The PDK used here is IHP SG13G2 with a modified .lib file: the timing, capacitance and power values were changed, while the .lef, .gds and wire RC files are unchanged. All results below are for the modified .lib, and differ from what the original PDK gives.

--- config.mk ---
export PLATFORM = ihp-sg13g2
export DESIGN_NAME = dht_read_scheduler
export DESIGN_NICKNAME = d
export VERILOG_FILES = /design/src/rtl/dht_pkg.sv /design/src/rtl/dht_gap_timer.sv /design/src/rtl/dht_read_scheduler.sv
export SDC_FILE = /design/constraint.sdc
export NUM_CORES = 1
export LEC_CHECK = 0
export ABC_AREA = 0
export BUFFER_PORTS_ARGS = -buffer_cell sg13g2_buf_4
export CORE_AREA = 20 20 203 206
export DETAILED_ROUTE_END_ITERATION = 10
export DIE_AREA = 0 0 223 226
export LIB_FILES = /design/modified/sg13g2_stdcell_typ_1p20V_25C.lib
export MAX_ROUTING_LAYER = Metal4
export SYNTH_ARGS = -nofsm -noshare
export SYNTH_HDL_FRONTEND = slang
export SYNTH_SLANG_ARGS = --single-unit
--- constraint.sdc ---
create_clock -name clk -period 10.45 [get_ports clk]
set_input_delay 2.09 -clock clk [delete_from_list [all_inputs] [get_ports clk]]
set_output_delay 2.09 -clock clk [all_outputs]
set_load 0.005 [all_outputs]
--- src/rtl/dht_pkg.sv ---
// Shared state encodings, command codes and response codes for the DHT read scheduler.
// Also holds the frame validity check used in the CHECK state.
package dht_pkg;

    typedef logic [2:0] state_t;

    localparam state_t ST_IDLE      = 3'd0;
    localparam state_t ST_GAP_WAIT  = 3'd1;
    localparam state_t ST_START     = 3'd2;
    localparam state_t ST_WAIT_DONE = 3'd3;
    localparam state_t ST_CHECK     = 3'd4;
    localparam state_t ST_RESPOND   = 3'd5;

    localparam logic [1:0] CMD_HUM     = 2'b00;
    localparam logic [1:0] CMD_TEMP    = 2'b01;
    localparam logic [1:0] CMD_STATUS  = 2'b10;
    localparam logic [1:0] CMD_INVALID = 2'b11;

    localparam logic [7:0] RC_HUM    = 8'h00;
    localparam logic [7:0] RC_TEMP   = 8'h01;
    localparam logic [7:0] RC_STATUS = 8'h02;
    localparam logic [7:0] RC_ERR    = 8'h1F;
    localparam logic [7:0] RC_BADCMD = 8'hE0;

    // An all-ones frame is what a floating data line reads back, so it never counts as valid.
    function automatic logic frame_ok(input logic [39:0] f);
        logic [7:0] sum;
        sum = f[39:32] + f[31:24] + f[23:16] + f[15:8];
        return (f != '1) && (sum == f[7:0]);
    endfunction

endpackage

--- src/rtl/dht_gap_timer.sv ---
// Saturating gap counter: counts every cycle up to LIMIT, cleared by 'clear' or reset.
// Latency: elapsed is asserted in the cycle at whose end the count reaches LIMIT (or stays there).
// Backpressure: none; free-running.
module dht_gap_timer #(
    parameter int unsigned LIMIT = 100
) (
    input  logic clk,
    input  logic rst_n,
    input  logic clear,
    output logic elapsed
);
    localparam int W = $clog2(LIMIT) + 1;
    localparam logic [W-1:0] LIM = W'(LIMIT);

    logic [W-1:0] cnt;
    logic [W-1:0] cnt_nxt;

    always_comb begin
        if (clear) begin
            cnt_nxt = '0;
        end else if (cnt >= LIM) begin
            cnt_nxt = LIM;
        end else begin
            cnt_nxt = cnt + W'(1);
        end
    end

    always_ff @(posedge clk or negedge rst_n) begin
        if (!rst_n) begin
            cnt <= '0;
        end else begin
            cnt <= cnt_nxt;
        end
    end

    assign elapsed = (cnt_nxt == LIM);

endmodule

--- src/rtl/dht_read_scheduler.sv ---
// Schedules DHT sensor reads: enforces a minimum gap between accesses and a done timeout.
// Latency: sns_start 2 cycles after accept once the gap has elapsed; rsp_valid 1 cycle after CHECK.
// Backpressure: req_ready only in IDLE; the response is held stable until rsp_ready.
module dht_read_scheduler
    import dht_pkg::*;
#(
    parameter int unsigned GAP_CYCLES     = 100_000_000,
    parameter int unsigned TIMEOUT_CYCLES = 2_500_000
) (
    input  logic        clk,
    input  logic        rst_n,
    input  logic        req_valid,
    output logic        req_ready,
    input  logic [4:0]  req_addr,
    input  logic [1:0]  req_cmd,
    output logic        rsp_valid,
    input  logic        rsp_ready,
    output logic [4:0]  rsp_addr,
    output logic [7:0]  rsp_code,
    output logic [15:0] rsp_data,
    output logic [4:0]  sns_sel,
    output logic        sns_start,
    input  logic        sns_done,
    input  logic [39:0] sns_data
);
    localparam int TW = $clog2(TIMEOUT_CYCLES) + 1;
    localparam logic [TW-1:0] TO_LAST = TW'(TIMEOUT_CYCLES - 1);

    state_t        state;
    state_t        state_nxt;
    logic [4:0]    addr_q;
    logic [1:0]    cmd_q;
    logic [39:0]   frame_q;
    logic [TW-1:0] tcnt;
    logic          accept;
    logic          timeout;
    logic          gap_clear;
    logic          gap_elapsed;
    logic [7:0]    chk_code;
    logic [15:0]   chk_data;

    assign accept    = (state == ST_IDLE) && req_valid && req_ready;
    // tcnt counts cycles since the sns_start cycle, so the response lands TIMEOUT_CYCLES after it.
    assign timeout   = (tcnt == TO_LAST);
    assign gap_clear = (state == ST_WAIT_DONE) && (sns_done || timeout);
    assign rsp_valid = (state == ST_RESPOND);
    assign sns_start = (state == ST_START);

    dht_gap_timer #(
        .LIMIT (GAP_CYCLES)
    ) u_gap_timer (
        .clk     (clk),
        .rst_n   (rst_n),
        .clear   (gap_clear),
        .elapsed (gap_elapsed)
    );

    always_comb begin
        state_nxt = state;
        case (state)
            ST_IDLE: begin
                if (accept) begin
                    state_nxt = (req_cmd == CMD_INVALID) ? ST_RESPOND : ST_GAP_WAIT;
                end
            end
            ST_GAP_WAIT: begin
                if (gap_elapsed) begin
                    state_nxt = ST_START;
                end
            end
            ST_START:     state_nxt = ST_WAIT_DONE;
            ST_WAIT_DONE: begin
                if (sns_done) begin
                    state_nxt = ST_CHECK;
                end else if (timeout) begin
                    state_nxt = ST_RESPOND;
                end
            end
            ST_CHECK:     state_nxt = ST_RESPOND;
            ST_RESPOND: begin
                if (rsp_ready) begin
                    state_nxt = ST_IDLE;
                end
            end
            default:      state_nxt = ST_IDLE;
        endcase
    end

    always_comb begin
        chk_code = RC_ERR;
        chk_data = 16'hFFFF;
        if (frame_ok(frame_q)) begin
            case (cmd_q)
                CMD_HUM: begin
                    chk_code = RC_HUM;
                    chk_data = frame_q[39:24];
                end
                CMD_TEMP: begin
                    chk_code = RC_TEMP;
                    chk_data = frame_q[23:8];
                end
                CMD_STATUS: begin
                    chk_code = RC_STATUS;
                    chk_data = 16'h0000;
                end
                default: ;
            endcase
        end
    end

    always_ff @(posedge clk or negedge rst_n) begin
        if (!rst_n) begin
            state     <= ST_IDLE;
            req_ready <= 1'b0;
            addr_q    <= '0;
            cmd_q     <= '0;
            frame_q   <= '0;
            tcnt      <= '0;
            rsp_addr  <= '0;
            rsp_code  <= '0;
            rsp_data  <= '0;
            sns_sel   <= '0;
        end else begin
            state     <= state_nxt;
            req_ready <= (state_nxt == ST_IDLE);

            if ((state == ST_START) || (state == ST_WAIT_DONE)) begin
                tcnt <= tcnt + TW'(1);
            end else begin
                tcnt <= '0;
            end

            if (accept) begin
                addr_q <= req_addr;
                cmd_q  <= req_cmd;
                if (req_cmd == CMD_INVALID) begin
                    rsp_addr <= req_addr;
                    rsp_code <= RC_BADCMD;
                    rsp_data <= 16'h0000;
                end
            end

            if ((state == ST_GAP_WAIT) && gap_elapsed) begin
                sns_sel <= addr_q;
            end

            if (state == ST_WAIT_DONE) begin
                if (sns_done) begin
                    frame_q <= sns_data;
                end else if (timeout) begin
                    rsp_addr <= addr_q;
                    rsp_code <= RC_ERR;
                    rsp_data <= 16'hFFFF;
                end
            end

            if (state == ST_CHECK) begin
                rsp_addr <= addr_q;
                rsp_code <= chk_code;
                rsp_data <= chk_data;
            end

            if ((state == ST_RESPOND) && rsp_ready) begin
                sns_sel <= '0;
            end
        end
    end

endmodule

--- ihp-sg13g2_excerpts/config.mk ---
# Some lines of ihp-sg13g2/config.mk
# A value set with ?= is a default, which the design's own settings replace.
export DONT_USE_CELLS += \
sg13g2_lgcp_1 \
sg13g2_sighold \
sg13g2_slgcp_1 \
sg13g2_dfrbp_2
export IO_PLACER_V ?= Metal2
export IO_PLACER_H ?= Metal3
export MIN_ROUTING_LAYER    ?= Metal2
export MAX_ROUTING_LAYER    ?= Metal5
--- ihp-sg13g2_excerpts/tech.lef ---
# Some lines of ihp-sg13g2/lef/sg13g2_tech.lef
LAYER Metal1
  TYPE ROUTING ;
  DIRECTION HORIZONTAL ;
  PITCH 0.42 ;
  WIDTH 0.16 ;
END Metal1
LAYER Metal2
  TYPE ROUTING ;
  DIRECTION VERTICAL ;
  PITCH 0.48 ;
  WIDTH 0.20 ;
END Metal2
LAYER Metal3
  TYPE ROUTING ;
  DIRECTION HORIZONTAL ;
  PITCH 0.42 ;
  WIDTH 0.20 ;
END Metal3
LAYER Metal4
  TYPE ROUTING ;
  DIRECTION VERTICAL ;
  PITCH 0.48 ;
  WIDTH 0.20 ;
END Metal4
LAYER Metal5
  TYPE ROUTING ;
  DIRECTION HORIZONTAL ;
  PITCH 0.42 ;
  WIDTH 0.20 ;
END Metal5
# Some lines of ihp-sg13g2/lef/sg13g2_stdcell.lef
SITE CoreSite
  CLASS CORE ;
  SIZE 0.48 BY 3.78 ;
END CoreSite
--- ihp-sg13g2_excerpts/setRC.tcl ---
# Some lines of ihp-sg13g2/setRC.tcl
# Resistance in kohm and capacitance in pF, per um of wire. Final timing uses extracted values instead.
set_layer_rc -layer Metal2 -resistance 2.53519E-03 -capacitance 1.69121E-04
set_layer_rc -layer Metal3 -resistance 1.54329E-03 -capacitance 1.82832E-04
set_layer_rc -layer Metal4 -resistance 6.31424E-04 -capacitance 1.66454E-04
set_layer_rc -layer Metal5 -resistance 6.84051E-04 -capacitance 8.57431E-05
set_wire_rc -signal -resistance 2.07259E-03 -capacitance 1.73072E-04
set_wire_rc -clock -resistance 2.48603E-03 -capacitance 1.44812E-04
--- ihp-sg13g2_excerpts/modified/cells.lib ---
/* modified .lib: these are not the original PDK's values */
/* Excerpt of the modified library that the flow read. It holds, for a selection of cell families,
   the type with the most instances after synthesis of the first run. It also covers part of the
   worst setup path after synthesis of the first run. Delay tables are given for some arcs of that
   path, cut to the rows and columns near its slews and loads. Where several tables fit an arc's
   edges, the slowest sets its delay; tables that set no delay on this path are left out. The other
   tables are samples, cut to their first index points. Everything else is left out. */
/* /design/modified/sg13g2_stdcell_typ_1p20V_25C.lib (modified) */
library (sg13g2_stdcell_typ_1p20V_25C) {
  delay_model : table_lookup;
  capacitive_load_unit (1,pf);
  leakage_power_unit : "1pW";
  time_unit : "1ns";
  voltage_unit : "1V";
  nom_voltage : 1.2;
  power_lut_template (POWER_7x7ds1) {
    variable_1 : input_transition_time;
    variable_2 : total_output_net_capacitance;
  }
  lu_table_template (TIMING_DELAY_7x7ds1) {
    variable_1 : input_net_transition;
    variable_2 : total_output_net_capacitance;
  }
  power_lut_template (passive_POWER_7x1ds1) {
    variable_1 : input_transition_time;
  }
  cell (sg13g2_a21oi_1) {
    area : 9.072;
    cell_leakage_power : 80.1339;
    pin (Y) {
      direction : "output";
      function : "!((A1*A2)+B1)";
    }
    pin (A1) {
      direction : "input";
      capacitance : 0.00370712;
      rise_capacitance : 0.00367268;
      fall_capacitance : 0.00374156;
    }
    pin (A2) {
      direction : "input";
      capacitance : 0.00375087;
      rise_capacitance : 0.00380786;
      fall_capacitance : 0.00369389;
    }
    pin (B1) {
      direction : "input";
      capacitance : 0.0035403;
      rise_capacitance : 0.00362702;
      fall_capacitance : 0.00345358;
    }
  }
  cell (sg13g2_a21oi_2) {
    area : 14.5152;
    pin (Y) {
      direction : "output";
      function : "!((A1*A2)+B1)";
      timing () {
        related_pin : "B1";
        timing_sense : negative_unate;
        timing_type : combinational;
        when : "(A1 * !A2)";
        cell_fall (TIMING_DELAY_7x7ds1) {
          index_1 ("0.0966, 0.174, 0.3294");
          index_2 ("0.001, 0.0468");
          values ( \
            "0.065113, 0.19798", \
            "0.0821599, 0.25473", \
            "0.102765, 0.339608" \
          );
        }
      }
    }
    pin (A1) {
      direction : "input";
      capacitance : 0.00715004;
      rise_capacitance : 0.00708248;
      fall_capacitance : 0.00721759;
    }
    pin (A2) {
      direction : "input";
      capacitance : 0.00747874;
      rise_capacitance : 0.00759077;
      fall_capacitance : 0.00736672;
    }
    pin (B1) {
      direction : "input";
      capacitance : 0.00693734;
      rise_capacitance : 0.00711143;
      fall_capacitance : 0.00676323;
    }
  }
  cell (sg13g2_and3_1) {
    area : 12.7008;
    cell_leakage_power : 152.528;
    pin (X) {
      direction : "output";
      function : "(A*B*C)";
      timing () {
        related_pin : "A";
        timing_sense : positive_unate;
        timing_type : combinational;
        cell_rise (TIMING_DELAY_7x7ds1) {
          index_1 ("0.0186, 0.0966, 0.174");
          index_2 ("0.001, 0.0234");
          values ( \
            "0.111476, 0.20523", \
            "0.150908, 0.245294", \
            "0.179613, 0.275902" \
          );
        }
      }
    }
    pin (A) {
      direction : "input";
      capacitance : 0.00332179;
      rise_capacitance : 0.00331247;
      fall_capacitance : 0.00333111;
    }
    pin (B) {
      direction : "input";
      capacitance : 0.00329388;
      rise_capacitance : 0.00334905;
      fall_capacitance : 0.0032387;
    }
    pin (C) {
      direction : "input";
      capacitance : 0.00330445;
      rise_capacitance : 0.00337536;
      fall_capacitance : 0.00323354;
    }
  }
  cell (sg13g2_buf_1) {
    area : 7.2576;
    cell_leakage_power : 126.865;
    pin (X) {
      direction : "output";
      function : "A";
      timing () {
        related_pin : "A";
        timing_sense : positive_unate;
        timing_type : combinational;
        cell_rise (TIMING_DELAY_7x7ds1) {
          index_1 ("0.0186, 0.0966");
          index_2 ("0.0234, 0.039");
          values ( \
            "0.147603, 0.20338", \
            "0.191012, 0.24688" \
          );
        }
      }
    }
    pin (A) {
      direction : "input";
      capacitance : 0.00316875;
      rise_capacitance : 0.00320982;
      fall_capacitance : 0.00312767;
    }
  }
  cell (sg13g2_dfrbpq_1) {
    area : 48.9888;
    cell_leakage_power : 316.52;
    pin (Q) {
      direction : "output";
      function : "IQ";
      timing () {
        related_pin : "CLK";
        timing_sense : non_unate;
        timing_type : rising_edge;
        cell_rise (TIMING_DELAY_7x7ds1) {
          index_1 ("0.0186, 0.0966");
          index_2 ("0.001, 0.0234");
          values ( \
            "0.304808, 0.432034", \
            "0.378072, 0.506419" \
          );
        }
      }
    }
    pin (CLK) {
      direction : "input";
      capacitance : 0.0026312;
      rise_capacitance : 0.00282088;
      fall_capacitance : 0.00240989;
      internal_power () {
        rise_power (passive_POWER_7x1ds1) {
          index_1 ("0.0186, 0.0966, 0.174");
          values ( \
            "0.0146922, 0.0141785, 0.0142136" \
          );
        }
      }
    }
    pin (D) {
      direction : "input";
      capacitance : 0.00134864;
      rise_capacitance : 0.00133905;
      fall_capacitance : 0.00135823;
    }
    pin (RESET_B) {
      direction : "input";
      capacitance : 0.00483233;
      rise_capacitance : 0.00484176;
      fall_capacitance : 0.00482446;
    }
    ff (IQ,IQN) {
      clear : "RESET_B'";
      clocked_on : "CLK";
      next_state : "D";
    }
  }
  cell (sg13g2_inv_1) {
    area : 5.4432;
    cell_leakage_power : 47.2524;
    pin (Y) {
      direction : "output";
      function : "!(A)";
      timing () {
        related_pin : "A";
        timing_sense : negative_unate;
        timing_type : combinational;
        cell_rise (TIMING_DELAY_7x7ds1) {
          index_1 ("0.0186, 0.0966");
          index_2 ("0.001, 0.0234");
          values ( \
            "0.0316696, 0.130741", \
            "0.0613434, 0.196164" \
          );
        }
      }
    }
    pin (A) {
      direction : "input";
      capacitance : 0.00275275;
      rise_capacitance : 0.00280243;
      fall_capacitance : 0.00270308;
    }
  }
  cell (sg13g2_mux2_1) {
    area : 18.144;
    cell_leakage_power : 298.07;
    pin (X) {
      direction : "output";
      function : "(!S*A0)+(S*A1)";
      timing () {
        related_pin : "A0";
        timing_sense : positive_unate;
        timing_type : combinational;
        cell_rise (TIMING_DELAY_7x7ds1) {
          index_1 ("0.0186, 0.0966, 0.174");
          index_2 ("0.001, 0.0234");
          values ( \
            "0.105757, 0.200291", \
            "0.153296, 0.248276", \
            "0.185647, 0.281822" \
          );
        }
      }
      internal_power () {
        related_pin : "S";
        rise_power (POWER_7x7ds1) {
          index_1 ("0.0186, 0.0966, 0.174");
          index_2 ("0.001, 0.0234, 0.039");
          values ( \
            "0.00925831, 0.00964652, 0.00967457", \
            "0.00916514, 0.00953366, 0.00959323", \
            "0.00913331, 0.00942962, 0.00949246" \
          );
        }
      }
    }
    pin (A0) {
      direction : "input";
      capacitance : 0.00392058;
      rise_capacitance : 0.00398044;
      fall_capacitance : 0.00386069;
    }
    pin (A1) {
      direction : "input";
      capacitance : 0.0040673;
      rise_capacitance : 0.00412693;
      fall_capacitance : 0.00400767;
    }
    pin (S) {
      direction : "input";
      capacitance : 0.00712094;
      rise_capacitance : 0.00718619;
      fall_capacitance : 0.00705568;
    }
  }
  cell (sg13g2_nand2_1) {
    area : 7.2576;
    cell_leakage_power : 53.6221;
    pin (Y) {
      direction : "output";
      function : "!(A*B)";
    }
    pin (A) {
      direction : "input";
      capacitance : 0.00395372;
      rise_capacitance : 0.00401087;
      fall_capacitance : 0.00389658;
    }
    pin (B) {
      direction : "input";
      capacitance : 0.00408002;
      rise_capacitance : 0.00424156;
      fall_capacitance : 0.00391847;
    }
  }
  cell (sg13g2_nand3_1) {
    area : 9.072;
    pin (Y) {
      direction : "output";
      function : "!(A*B*C)";
      timing () {
        related_pin : "C";
        timing_sense : negative_unate;
        timing_type : combinational;
        cell_fall (TIMING_DELAY_7x7ds1) {
          index_1 ("0.0966, 0.174, 0.3294");
          index_2 ("0.001, 0.0234, 0.039");
          values ( \
            "0.120195, 0.324456, 0.459927", \
            "0.144839, 0.362765, 0.500021", \
            "0.178711, 0.428372, 0.573534" \
          );
        }
      }
    }
    pin (A) {
      direction : "input";
      capacitance : 0.00394528;
      rise_capacitance : 0.00399456;
      fall_capacitance : 0.00389601;
    }
    pin (B) {
      direction : "input";
      capacitance : 0.004123;
      rise_capacitance : 0.00426743;
      fall_capacitance : 0.00397858;
    }
    pin (C) {
      direction : "input";
      capacitance : 0.00408146;
      rise_capacitance : 0.00424734;
      fall_capacitance : 0.00391558;
    }
  }
  cell (sg13g2_nor2_1) {
    area : 7.2576;
    cell_leakage_power : 68.8265;
    pin (Y) {
      direction : "output";
      function : "!(A+B)";
      timing () {
        related_pin : "A";
        timing_sense : negative_unate;
        timing_type : combinational;
        cell_rise (TIMING_DELAY_7x7ds1) {
          index_1 ("0.0186, 0.0966");
          index_2 ("0.001, 0.0234");
          values ( \
            "0.0515959, 0.212688", \
            "0.080701, 0.250969" \
          );
        }
      }
    }
    pin (A) {
      direction : "input";
      capacitance : 0.00395288;
      rise_capacitance : 0.00391583;
      fall_capacitance : 0.00398993;
    }
    pin (B) {
      direction : "input";
      capacitance : 0.00379478;
      rise_capacitance : 0.0038906;
      fall_capacitance : 0.00369894;
    }
  }
  cell (sg13g2_o21ai_1) {
    area : 9.072;
    cell_leakage_power : 140.57;
    pin (Y) {
      direction : "output";
      function : "!((A1+A2)*B1)";
      timing () {
        related_pin : "A1";
        timing_sense : negative_unate;
        timing_type : combinational;
        cell_rise (TIMING_DELAY_7x7ds1) {
          index_1 ("0.0186, 0.0966");
          index_2 ("0.001, 0.0234");
          values ( \
            "0.0741941, 0.248226", \
            "0.105837, 0.284196" \
          );
        }
      }
    }
    pin (A1) {
      direction : "input";
      capacitance : 0.0034727;
      rise_capacitance : 0.00356811;
      fall_capacitance : 0.00337729;
    }
    pin (A2) {
      direction : "input";
      capacitance : 0.00344082;
      rise_capacitance : 0.00363337;
      fall_capacitance : 0.00324827;
    }
    pin (B1) {
      direction : "input";
      capacitance : 0.00330592;
      rise_capacitance : 0.00339861;
      fall_capacitance : 0.00321323;
    }
  }
  cell (sg13g2_or2_1) {
    area : 9.072;
    cell_leakage_power : 73.5328;
    pin (X) {
      direction : "output";
      function : "(A+B)";
      timing () {
        related_pin : "A";
        timing_sense : positive_unate;
        timing_type : combinational;
        cell_rise (TIMING_DELAY_7x7ds1) {
          index_1 ("0.0186, 0.0966");
          index_2 ("0.001, 0.0234");
          values ( \
            "0.0648217, 0.140692", \
            "0.10756, 0.184032" \
          );
        }
      }
    }
    pin (A) {
      direction : "input";
      capacitance : 0.00288844;
      rise_capacitance : 0.00287738;
      fall_capacitance : 0.00289948;
    }
    pin (B) {
      direction : "input";
      capacitance : 0.00268763;
      rise_capacitance : 0.00274828;
      fall_capacitance : 0.00262697;
    }
  }
  cell (sg13g2_xnor2_1) {
    area : 14.5152;
    cell_leakage_power : 120.756;
    pin (Y) {
      direction : "output";
      function : "!(A^B)";
      timing () {
        related_pin : "A";
        timing_sense : non_unate;
        timing_type : combinational;
        cell_rise (TIMING_DELAY_7x7ds1) {
          index_1 ("0.0186, 0.0966");
          index_2 ("0.001, 0.0234, 0.039");
          values ( \
            "0.0582038, 0.199464, 0.295691", \
            "0.0876734, 0.233884, 0.330501" \
          );
        }
      }
      internal_power () {
        related_pin : "B";
        rise_power (POWER_7x7ds1) {
          index_1 ("0.0186, 0.0966");
          index_2 ("0.001, 0.0234");
          values ( \
            "0.0123297, 0.0122785", \
            "0.0118071, 0.0120514" \
          );
        }
      }
    }
    pin (A) {
      direction : "input";
      capacitance : 0.00674615;
      rise_capacitance : 0.00678598;
      fall_capacitance : 0.00670632;
    }
    pin (B) {
      direction : "input";
      capacitance : 0.00610597;
      rise_capacitance : 0.00613153;
      fall_capacitance : 0.00608041;
    }
  }
}
The following results are with the modified .lib, not the original.
# Cells and area after synthesis of the first run, for the excerpt's cell types
[synth_cell_usage] lib_cell="dfrbpq_1" count=135 total_area_um2=6613.5
[synth_cell_usage] lib_cell="nor2_1" count=78 total_area_um2=566.1
[synth_cell_usage] lib_cell="nand2_1" count=59 total_area_um2=428.2
[synth_cell_usage] lib_cell="a21oi_1" count=56 total_area_um2=508.0
[synth_cell_usage] lib_cell="xnor2_1" count=55 total_area_um2=798.3
[synth_cell_usage] lib_cell="mux2_1" count=42 total_area_um2=762.0
[synth_cell_usage] lib_cell="buf_1" count=34 total_area_um2=246.8
[synth_cell_usage] lib_cell="o21ai_1" count=32 total_area_um2=290.3
[synth_cell_usage] lib_cell="inv_1" count=29 total_area_um2=157.9
[synth_cell_usage] lib_cell="nand3_1" count=23 total_area_um2=208.7
[synth_cell_usage] lib_cell="a21oi_2" count=22 total_area_um2=319.3
[synth_cell_usage] lib_cell="or2_1" count=16 total_area_um2=145.2
[synth_cell_usage] lib_cell="and3_1" count=8 total_area_um2=101.6
[synth_cell_usage] lib_cell="other types (18)" count=164 total_area_um2=1995.0
[synth_cell_usage] lib_cell="total" count=753 total_area_um2=13140.8

# Worst setup path after synthesis of the first run, arc by arc
# No wires, ideal clock.
[synth_path_start] path_type="input to register" port_arrival_ns=2.0900
[synth_arcs] lib_cell="and3_1" pins="A -> X" edge_in_out="rise -> rise" input_slew_ns=0.0000 fanout=1 load_cap_pF=0.0032 cell_delay_ns=0.1113 out_arrival_ns=2.2013
[synth_arcs] lib_cell="buf_1" pins="A -> X" edge_in_out="rise -> rise" input_slew_ns=0.0460 fanout=8 load_cap_pF=0.0345 cell_delay_ns=0.2025 out_arrival_ns=2.4038
[synth_arcs] lib_cell="nand3_1" pins="C -> Y" edge_in_out="rise -> fall" input_slew_ns=0.1900 fanout=1 load_cap_pF=0.0031 cell_delay_ns=0.1693 out_arrival_ns=2.5731
[synth_arcs] lib_cell="buf_1" pins="A -> X" edge_in_out="fall -> fall" input_slew_ns=0.0940 fanout=6 load_cap_pF=0.0210 cell_delay_ns=0.1728 out_arrival_ns=2.7459
[synth_arcs] lib_cell="buf_1" pins="A -> X" edge_in_out="fall -> fall" input_slew_ns=0.0942 fanout=10 load_cap_pF=0.0369 cell_delay_ns=0.2194 out_arrival_ns=2.9654
[synth_arcs] lib_cell="a21oi_1" pins="A2 -> Y" edge_in_out="fall -> rise" input_slew_ns=0.1543 fanout=1 load_cap_pF=0.0071 cell_delay_ns=0.2232 out_arrival_ns=3.1885
[synth_arcs] lib_cell="a21oi_2" pins="B1 -> Y" edge_in_out="rise -> fall" input_slew_ns=0.1716 fanout=1 load_cap_pF=0.0014 cell_delay_ns=0.0830 out_arrival_ns=3.2715
[synth_path_end] arrival_time_ns=3.2715 required_time_ns=10.1740 slack_ns=6.9025

The following results are with the modified .lib, not the original.
==> metrics.sh, run 1 <==
NETLIST_AREA_SQ_UM=13100
CLOCK-SINKS=135
BOUNDARYPINS=89
SYNTH.LARGEST_AREA_CELL='dfrbpq_1'
TIMING.HOLD.WORST_PATH_DEPTH=2
ANTENNA_FOUND_INITIAL=0
CRITICAL_PATH.CELL_CHAIN='a21oi_2, a221oi_1, xnor2_1, a221oi_1, nor4_2, nand3_1, a221oi_1, nor3_1, mux2_1, a21oi_2, buf_1, buf_1, a21oi_1'
FAILED_CHECKS='fanout limit'
CTS_INSERTED_BUFFERS=49
CLOCK_TREE_FROM_TRITONCTS='built'
PATH_COMMON_CELL='a221oi_1'
DIE_AREA_SQ_UM=50400
DIE_W_UM=223
RSZ0062_AT_GRT='no'
FINAL.MIN_CLOCK_PERIOD_PS=4740
DETAILEDROUTE.FIRSTPASSITERATIONCOUNT=6
PIN_COUNT_OF_THE_BIGGEST_NET_ENTERING_GLOBAL_ROUTING=17
POST_ROUTE_CORE_UTILIZATION_PCT=48.3
TIMING.MAX_SLEW.REL_SLACK_PCT=75.2
MAXCAPVIOLATIONS=0
COUNT_OF_DIFFERENT_CELL_MASTERS_AFTER_SYNTHESIS=31
TIMING.CRITICAL_PATH.TO_TYPE='flip-flop'
HTREE_LEVELS=5
TIMING.CRITICAL_PATH.ARRIVAL_PS=5010
REG2REG_SLACK_PS=5710
GR-USAGE-ALL-LAYERS_PCT=8.97
DIE-HEIGHT_UM=226
REGTOREGENDPOINT='rsp_code[0]'
CRITICAL_PATH.MAX_STAGE_DELAY_PS=570
REPORT.FINAL.SETUP_VIOL=0
DETAIL_ROUTE.ITER0.VIOLATIONS=252
TYPE_OF_THE_WORST_MIN_DELAY_PATH='reg -> reg'
POST_CTS.RESIZED_INSTANCES=0
CLK_LATENCY_PS=580
ROW_COUNT=48
CTS-HOLD-FIX-BUFFERS=0
N_TAP_CELL=0
P_LEAK_nW=999
PORT-BUFFER-COUNT=88
PLACE_HPWL_UM=18700
MIN_TO='rsp_addr[0]'
MIN_FROM='rsp_addr[0]'
LAYOUT-AREA-OVERHEAD-VS-SYNTH_PCT=21.7
NUM_ANTENNA_CELLS=0
YS_WARN_COUNT=1
PLACED_AREA_SQ_UM=14500
SYNTHESIS.INSTANCES=753
FINAL_COMMON_CELL='dfrbpq_1'
SYNTH.YOSYS.SEQ_AREA_SHARE_PCT=50.3
CORE_REGION_AREA_SQ_UM=33100
ENDPOINTS_FAILING_HOLD=0
NETLIST_TOP_CELLS_AREA='dfrbpq_1, xnor2_1, mux2_1'
WORST_CLOCK_SKEW_PS=20.9
RATIO_OF_ROUTED_VIAS_TO_STANDARD_CELLS=6.15
GRT_PASS1_WL_UM=38100
DRIVE_ABOVE_1_SHARE_PCT=18.1
CRIT_PATH_KIND='reg -> reg'
WL_METAL4_UM=680
VIAS=5606
POST-CTS-SETUP-BUFFERS=0
DETAILROUTE.WIRELENGTH.METAL3_UM=10200
STATUS='finished with violations'
CELL_TYPE_OF_THE_SLOWEST_STAGE_ON_THE_WORST_TIMING_PATH='dfrbpq_1'
TOP_ROUTING_LAYER_USED='Metal4'
POWER_DENSITY_nW_PER_UM2=141
CTS_BUFFER_DEPTH=3
SYNTH_SEQ_CELLS=135
LAYOUT.CELL_AREA.NON_FILLER_SQ_UM=16000
CRITICAL_PATH.TOP_DELAY_FAMILY='compound AO/OA/AOI/OAI gates'
FINALSETUPTNS_PS=0
SYNTH_TOP_AREA_SHARE_PCT=50.3
MAPPEDNETLISTNETS=805
POST_SYNTH.CELL_AREA_AVG_SQ_UM=17.5
MIN_PERIOD_OVER_PERIOD_PCT=45.4
GRT_OVERFLOW=0
FIRST_GLOBAL_VIAS=5887
TIMING.HOLD.WS_PS=590
ACHIEVABLE-FREQUENCY_MHz=211
R2R.WORST_PATH.CELLS=13
START_KIND='flip-flop'
CRITPATHMAXFANOUT=8
WORSTPATHBUFFERINVERTERCOUNT=2
REQUIRED_PS=10720
CRITICAL_PATH.REG2REG.STARTPOINT='frame_q[26]'
TIGHTESTPINTRANSITION_PS=622
VDD_IR_DROP_MAX_mV=1.95
FINAL-MAX-SLEW-VIOLATION-COUNT=0
CLOCKROOTBUFFER='buf_8'
FINAL_NETS=959
MOST-COMMON-LAYOUT-CELLS='dfrbpq_1, buf_4, nor2_1, nand2_1, buf_1'
INITIAL_UTILIZATION_PCT=39.7
CLK_PIN_SLEW_WORST_PATHS_PS=30
WIRELENGTH_METAL2_UM=13100
WL_PER_CELL_UM=26.4
DRCVIOLATIONCOUNT=0
DRV_FANOUT=1
DETAIL-ROUTE-ANTENNA-NETS=0
GPL.FINAL_WEIGHTED_CONGESTION=0.638
WL_UM=24000
[worst max-delay path by stage]
stage	slack [ps]	to	cells past startpoint	startpoint
final	5710	rsp_code[0]	13	frame_q[26]
after global routing	5230	rsp_data[8]	13	frame_q[26]
after CTS	5690	rsp_code[0]	13	frame_q[26]
after detailed placement	5720	rsp_code[0]	13	frame_q[26]
after global placement	5800	tcnt[0]	9	rst_n
after floorplan	6900	rsp_code[1]	7	req_valid
[through the flow]
step	total power [mW]	cells	worst slack, ps
after floorplan	1.23	753	6900
final	2.25	912	5710
after global routing	2.32	912	5230
after CTS	2.27	912	5690
after global placement	1.38	856	5800
after detailed placement	1.39	856	5720
[logic make-up after synthesis]
kind of cell              Yosys count  share of synthesized area [%]
DFF                               135                           50.3
xor gates and xnor gates           84                           9.28
AOI/OAI and AO/OA                 153                           12.5
and+or+nand+nor                   265                           17.6
buffers and inverters              72                           4.14
muxes                              44                           6.10
[state kept, by name, summed over array words and instances, names as in the netlist]
name	cells
addr_q	5
cmd_q	2
frame_q	40
req_ready	1
rsp_addr	5
rsp_code	8
rsp_data	16
sns_sel	5
state	3
tcnt	23
u_gap_timer.cnt	27
[synthesized netlist by cell type, drive strengths merged]
master and instances:
a22oi 23, and2 7, and3 8, or3 2, a221oi 12, nand4 14, inv 29, buf 43
mux2 44, nand2 59, o21ai 32, nor2b 10, nand2b 11, dfrbpq 135, xor2 29, and4 6
nor4 9, xnor2 55, nor2 78, a21o 8, or4 3, a21oi 78, nor3 19, or2 16
nand3 23
[where the power goes]
group | internal [mW] | switching (mW) | total, mW
clock network | 0.667 | 0.213 | 0.881
logic | 0.147 | 0.107 | 0.254
registers | 1.07 | 0.0496 | 1.12
[metal layers]
metal	vias to the layer above	global-route usage (%)
Metal5	-	-
Metal3	88	10.1
Metal2	2497	16.5
Metal4	0	0
Metal1	3021	-
[cell type report]
type	count	area, sq um
Inverter	29	158
Sequential cell	135	6610
Fill cell	1890	17100
Multi-Input combinational cell	546	5980
Clock buffer	49	1500
Timing Repair Buffer	146	1700
Clock inverter	7	38.1
[tightest hold or removal path, cell delays in order, from the launching register on]
cell and delay (ps):
dfrbpq_1 360, nand2_1 80, nand2_1 80
(Power assumes the default switching activity.)
==> run 2: changes to the inputs <==
==> constraint.sdc (replaced) <==
create_clock -name clk -period 4.4 [get_ports clk]
set_input_delay 0.88 -clock clk [delete_from_list [all_inputs] [get_ports clk]]
set_output_delay 0.88 -clock clk [all_outputs]
set_load 0.005 [all_outputs]
The following results are with the modified .lib, not the original.
==> metrics.sh, run 2 (synthesis results as in run 1) <==
TIGHTESTPINTRANSITION_PS=579  # -43.9 ps
LAYOUT_TOP_REGISTERS='frame_q: 40 flops, u_gap_timer.cnt: 27 flops, tcnt: 23 flops'
DETAILEDROUTE.FIRSTPASSITERATIONCOUNT=4  # -2
CELL_TYPE_OF_THE_SLOWEST_STAGE_ON_THE_WORST_TIMING_PATH='dfrbpq_1'
PIN_COUNT_OF_THE_BIGGEST_NET_ENTERING_GLOBAL_ROUTING=17  # unchanged
TIMING.CRITICAL_PATH.ARRIVAL_PS=4340  # -670 ps
LAYOUT-AREA-OVERHEAD-VS-SYNTH_PCT=21.9
INSTANCE_COUNT_AFTER_PLACEMENT_WITH_TAP_CELLS_INCLUDED=856  # unchanged
NUM_ANTENNA_CELLS=0  # unchanged
REQUIRED_PS=4660  # -6060 ps
CLK_PIN_SLEW_WORST_PATHS_PS=30  # about the same
MIN_FROM='sns_data[5]'
WL_PER_CELL_UM=26.9  # +2.1%
POST_ROUTE_CORE_UTILIZATION_PCT=48.4  # +0.055 points
MIN_TO='frame_q[5]'
N_TAP_CELL=0  # unchanged
REG2REG_SLACK_PS=320  # -5380 ps
FINAL_COMMON_CELL='dfrbpq_1'
FINAL_NETS=960  # +0.10%
CLOCK-SINKS=135  # unchanged
REGTOREGENDPOINT='rsp_code[0]'
PLACE_HPWL_UM=19000  # +1.7%
WL_UM=24600  # +2.2%
CRITICAL_PATH.REG2REG.STARTPOINT='frame_q[26]'
CRITICAL_PATH.MAX_STAGE_DELAY_PS=550  # -20 ps
FINALNONFILLERCELLS=913  # +0.11%
VIAS=5692  # +1.5%
MIN_PERIOD_OVER_PERIOD_PCT=92.7  # +47 points
MAXCAPVIOLATIONS=0  # unchanged
BOUNDARYPINS=89  # unchanged
CTS_BUFFER_DEPTH=3  # unchanged
DRIVE_ABOVE_1_SHARE_PCT=18.4  # +0.31 points
DETAILROUTE.WIRELENGTH.METAL3_UM=10500  # +2.2%
CLK_LATENCY_PS=570  # about the same
FINAL-MAX-SLEW-VIOLATION-COUNT=0  # unchanged
GPL.FINAL_WEIGHTED_CONGESTION=0.635  # -0.39%
DRV_FANOUT=1  # unchanged
REPORT.FINAL.SETUP_VIOL=0  # unchanged
CLOCK_TREE_FROM_TRITONCTS='built'
INITIAL_UTILIZATION_PCT=39.7  # unchanged
CTS_INSERTED_BUFFERS=49  # unchanged
PORT-BUFFER-COUNT=88  # unchanged
FIRST_GLOBAL_VIAS=5852  # -0.59%
CLOCKROOTBUFFER='buf_8'
TIMING.CRITICAL_PATH.TO_TYPE='flip-flop'
POST-CTS-SETUP-BUFFERS=0  # unchanged
CTS-HOLD-FIX-BUFFERS=0  # unchanged
FINAL.MIN_CLOCK_PERIOD_PS=4080  # -665 ps
DIE_AREA_SQ_UM=50400  # unchanged
GR-USAGE-ALL-LAYERS_PCT=9.12  # +0.15 points
FAILED_CHECKS='fanout limit'
CRITICAL_PATH.CELL_CHAIN='a21oi_2, a221oi_1, xnor2_1, buf_1, a221oi_1, nor3_2, nand3_1, buf_2, a221oi_1, nor3_1, mux2_1, a21oi_2, buf_1, a21oi_1'
REGISTER_WITH_THE_MOST_FLIP_FLOPS='frame_q'
ACHIEVABLE-FREQUENCY_MHz=245  # +16%
DETAIL-ROUTE-ANTENNA-NETS=0  # unchanged
DETAIL_ROUTE.ITER0.VIOLATIONS=240  # -4.8%
POST_CTS.RESIZED_INSTANCES=0  # unchanged
GRT_OVERFLOW=0  # unchanged
STATUS='finished with violations'
PATH_COMMON_CELL='a221oi_1'
TIMING.HOLD.WS_PS=550  # -39.8 ps
ANTENNA_FOUND_INITIAL=0  # unchanged
R2R.WORST_PATH.CELLS=14  # +1
WORST_CLOCK_SKEW_PS=11.7  # -9.19 ps
LARGEST_REGISTER_FF_COUNT=40  # unchanged
TYPE_OF_THE_WORST_MIN_DELAY_PATH='in -> reg'
TIMING.HOLD.WORST_PATH_DEPTH=3  # +1
WL_METAL4_UM=390  # -43%
HTREE_LEVELS=5  # unchanged
CORE_REGION_AREA_SQ_UM=33100  # unchanged
GRT_PASS1_WL_UM=38700  # +1.6%
VDD_IR_DROP_MAX_mV=6.44  # +230%
RATIO_OF_ROUTED_VIAS_TO_STANDARD_CELLS=6.23  # +1.4%
START_KIND='flip-flop'
WIRELENGTH_METAL2_UM=13700  # +4.4%
TIMING.MAX_SLEW.REL_SLACK_PCT=76.9  # +1.8 points
DIE-HEIGHT_UM=226  # unchanged
CRIT_PATH_KIND='reg -> reg'
POWER_DENSITY_nW_PER_UM2=335  # +140%
DRCVIOLATIONCOUNT=0  # unchanged
FIN_TOTAL_PWR_mW=5.36  # +140%
DIE_W_UM=223  # unchanged
FINALSETUPTNS_PS=0  # unchanged
CRITPATHMAXFANOUT=8  # unchanged
P_LEAK_nW=999  # about the same
RSZ0062_AT_GRT='no'
MOST-COMMON-LAYOUT-CELLS='dfrbpq_1, buf_4, nor2_1, nand2_1'
ROW_COUNT=48  # unchanged
ENDPOINTS_FAILING_HOLD=0  # unchanged
-- run 2: per-layer routing --
layer | part of all wire (%) | vias up | global-route usage [%]
Metal3 | 43 | 69 | 10.4
Metal4 | 1.6 | 0 | 0
Metal5 | 0 | - | -
Metal2 | 56 | 2591 | 16.6
Metal1 | - | 3032 | -
-- run 2: worst max-delay path by stage --
stage / slack, ps / end / cells after the start / startpoint
after CTS: 240 / rsp_code[0] / 13 / frame_q[26]
after global placement: 400 / rsp_code[0] / 12 / frame_q[26]
after detailed placement: 280 / rsp_code[0] / 13 / frame_q[26]
after floorplan: 860 / rsp_code[1] / 13 / frame_q[26]
final: 320 / rsp_code[0] / 14 / frame_q[26]
after global routing: 20 / rsp_code[0] / 14 / frame_q[26]
-- run 2: critical path, delay by kind of cell, from the launching register on --
family / cells / cell delay [ps]
multiplexers: 1 / 330
flip-flops: 1 / 550
buffers and inverters: 3 / 660
AND/OR/NAND/NOR: 3 / 590
XOR/XNOR: 1 / 300
AO/OA/AOI/OAI: 6 / 1340
-- run 2: per-stage QoR --
| stage | worst slack [ps] | instance area (sq um) |
|---|---|---|
| floorplan | 856 | 13100 |
| global placement | 398 | 14500 |
| detailed placement | 282 | 14500 |
| CTS | 245 | 16000 |
| global route | 21.5 | 16000 |
| finish | 321 | 16000 |
-- run 2: area by class of cell --
class,count,area (sq um)
inverter,29,158
clock inverter,7,38.1
timing repair buffer,147,1720
sequential,135,6610
clock buffer,49,1500
fill,1882,17100
multi-input combinational,546,5980
-- run 2: power breakdown --
| group | internal (mW) | switching (mW) |
|---|---|---|
| logic | 0.349 | 0.264 |
| registers | 2.54 | 0.120 |
| clock network | 1.59 | 0.508 |
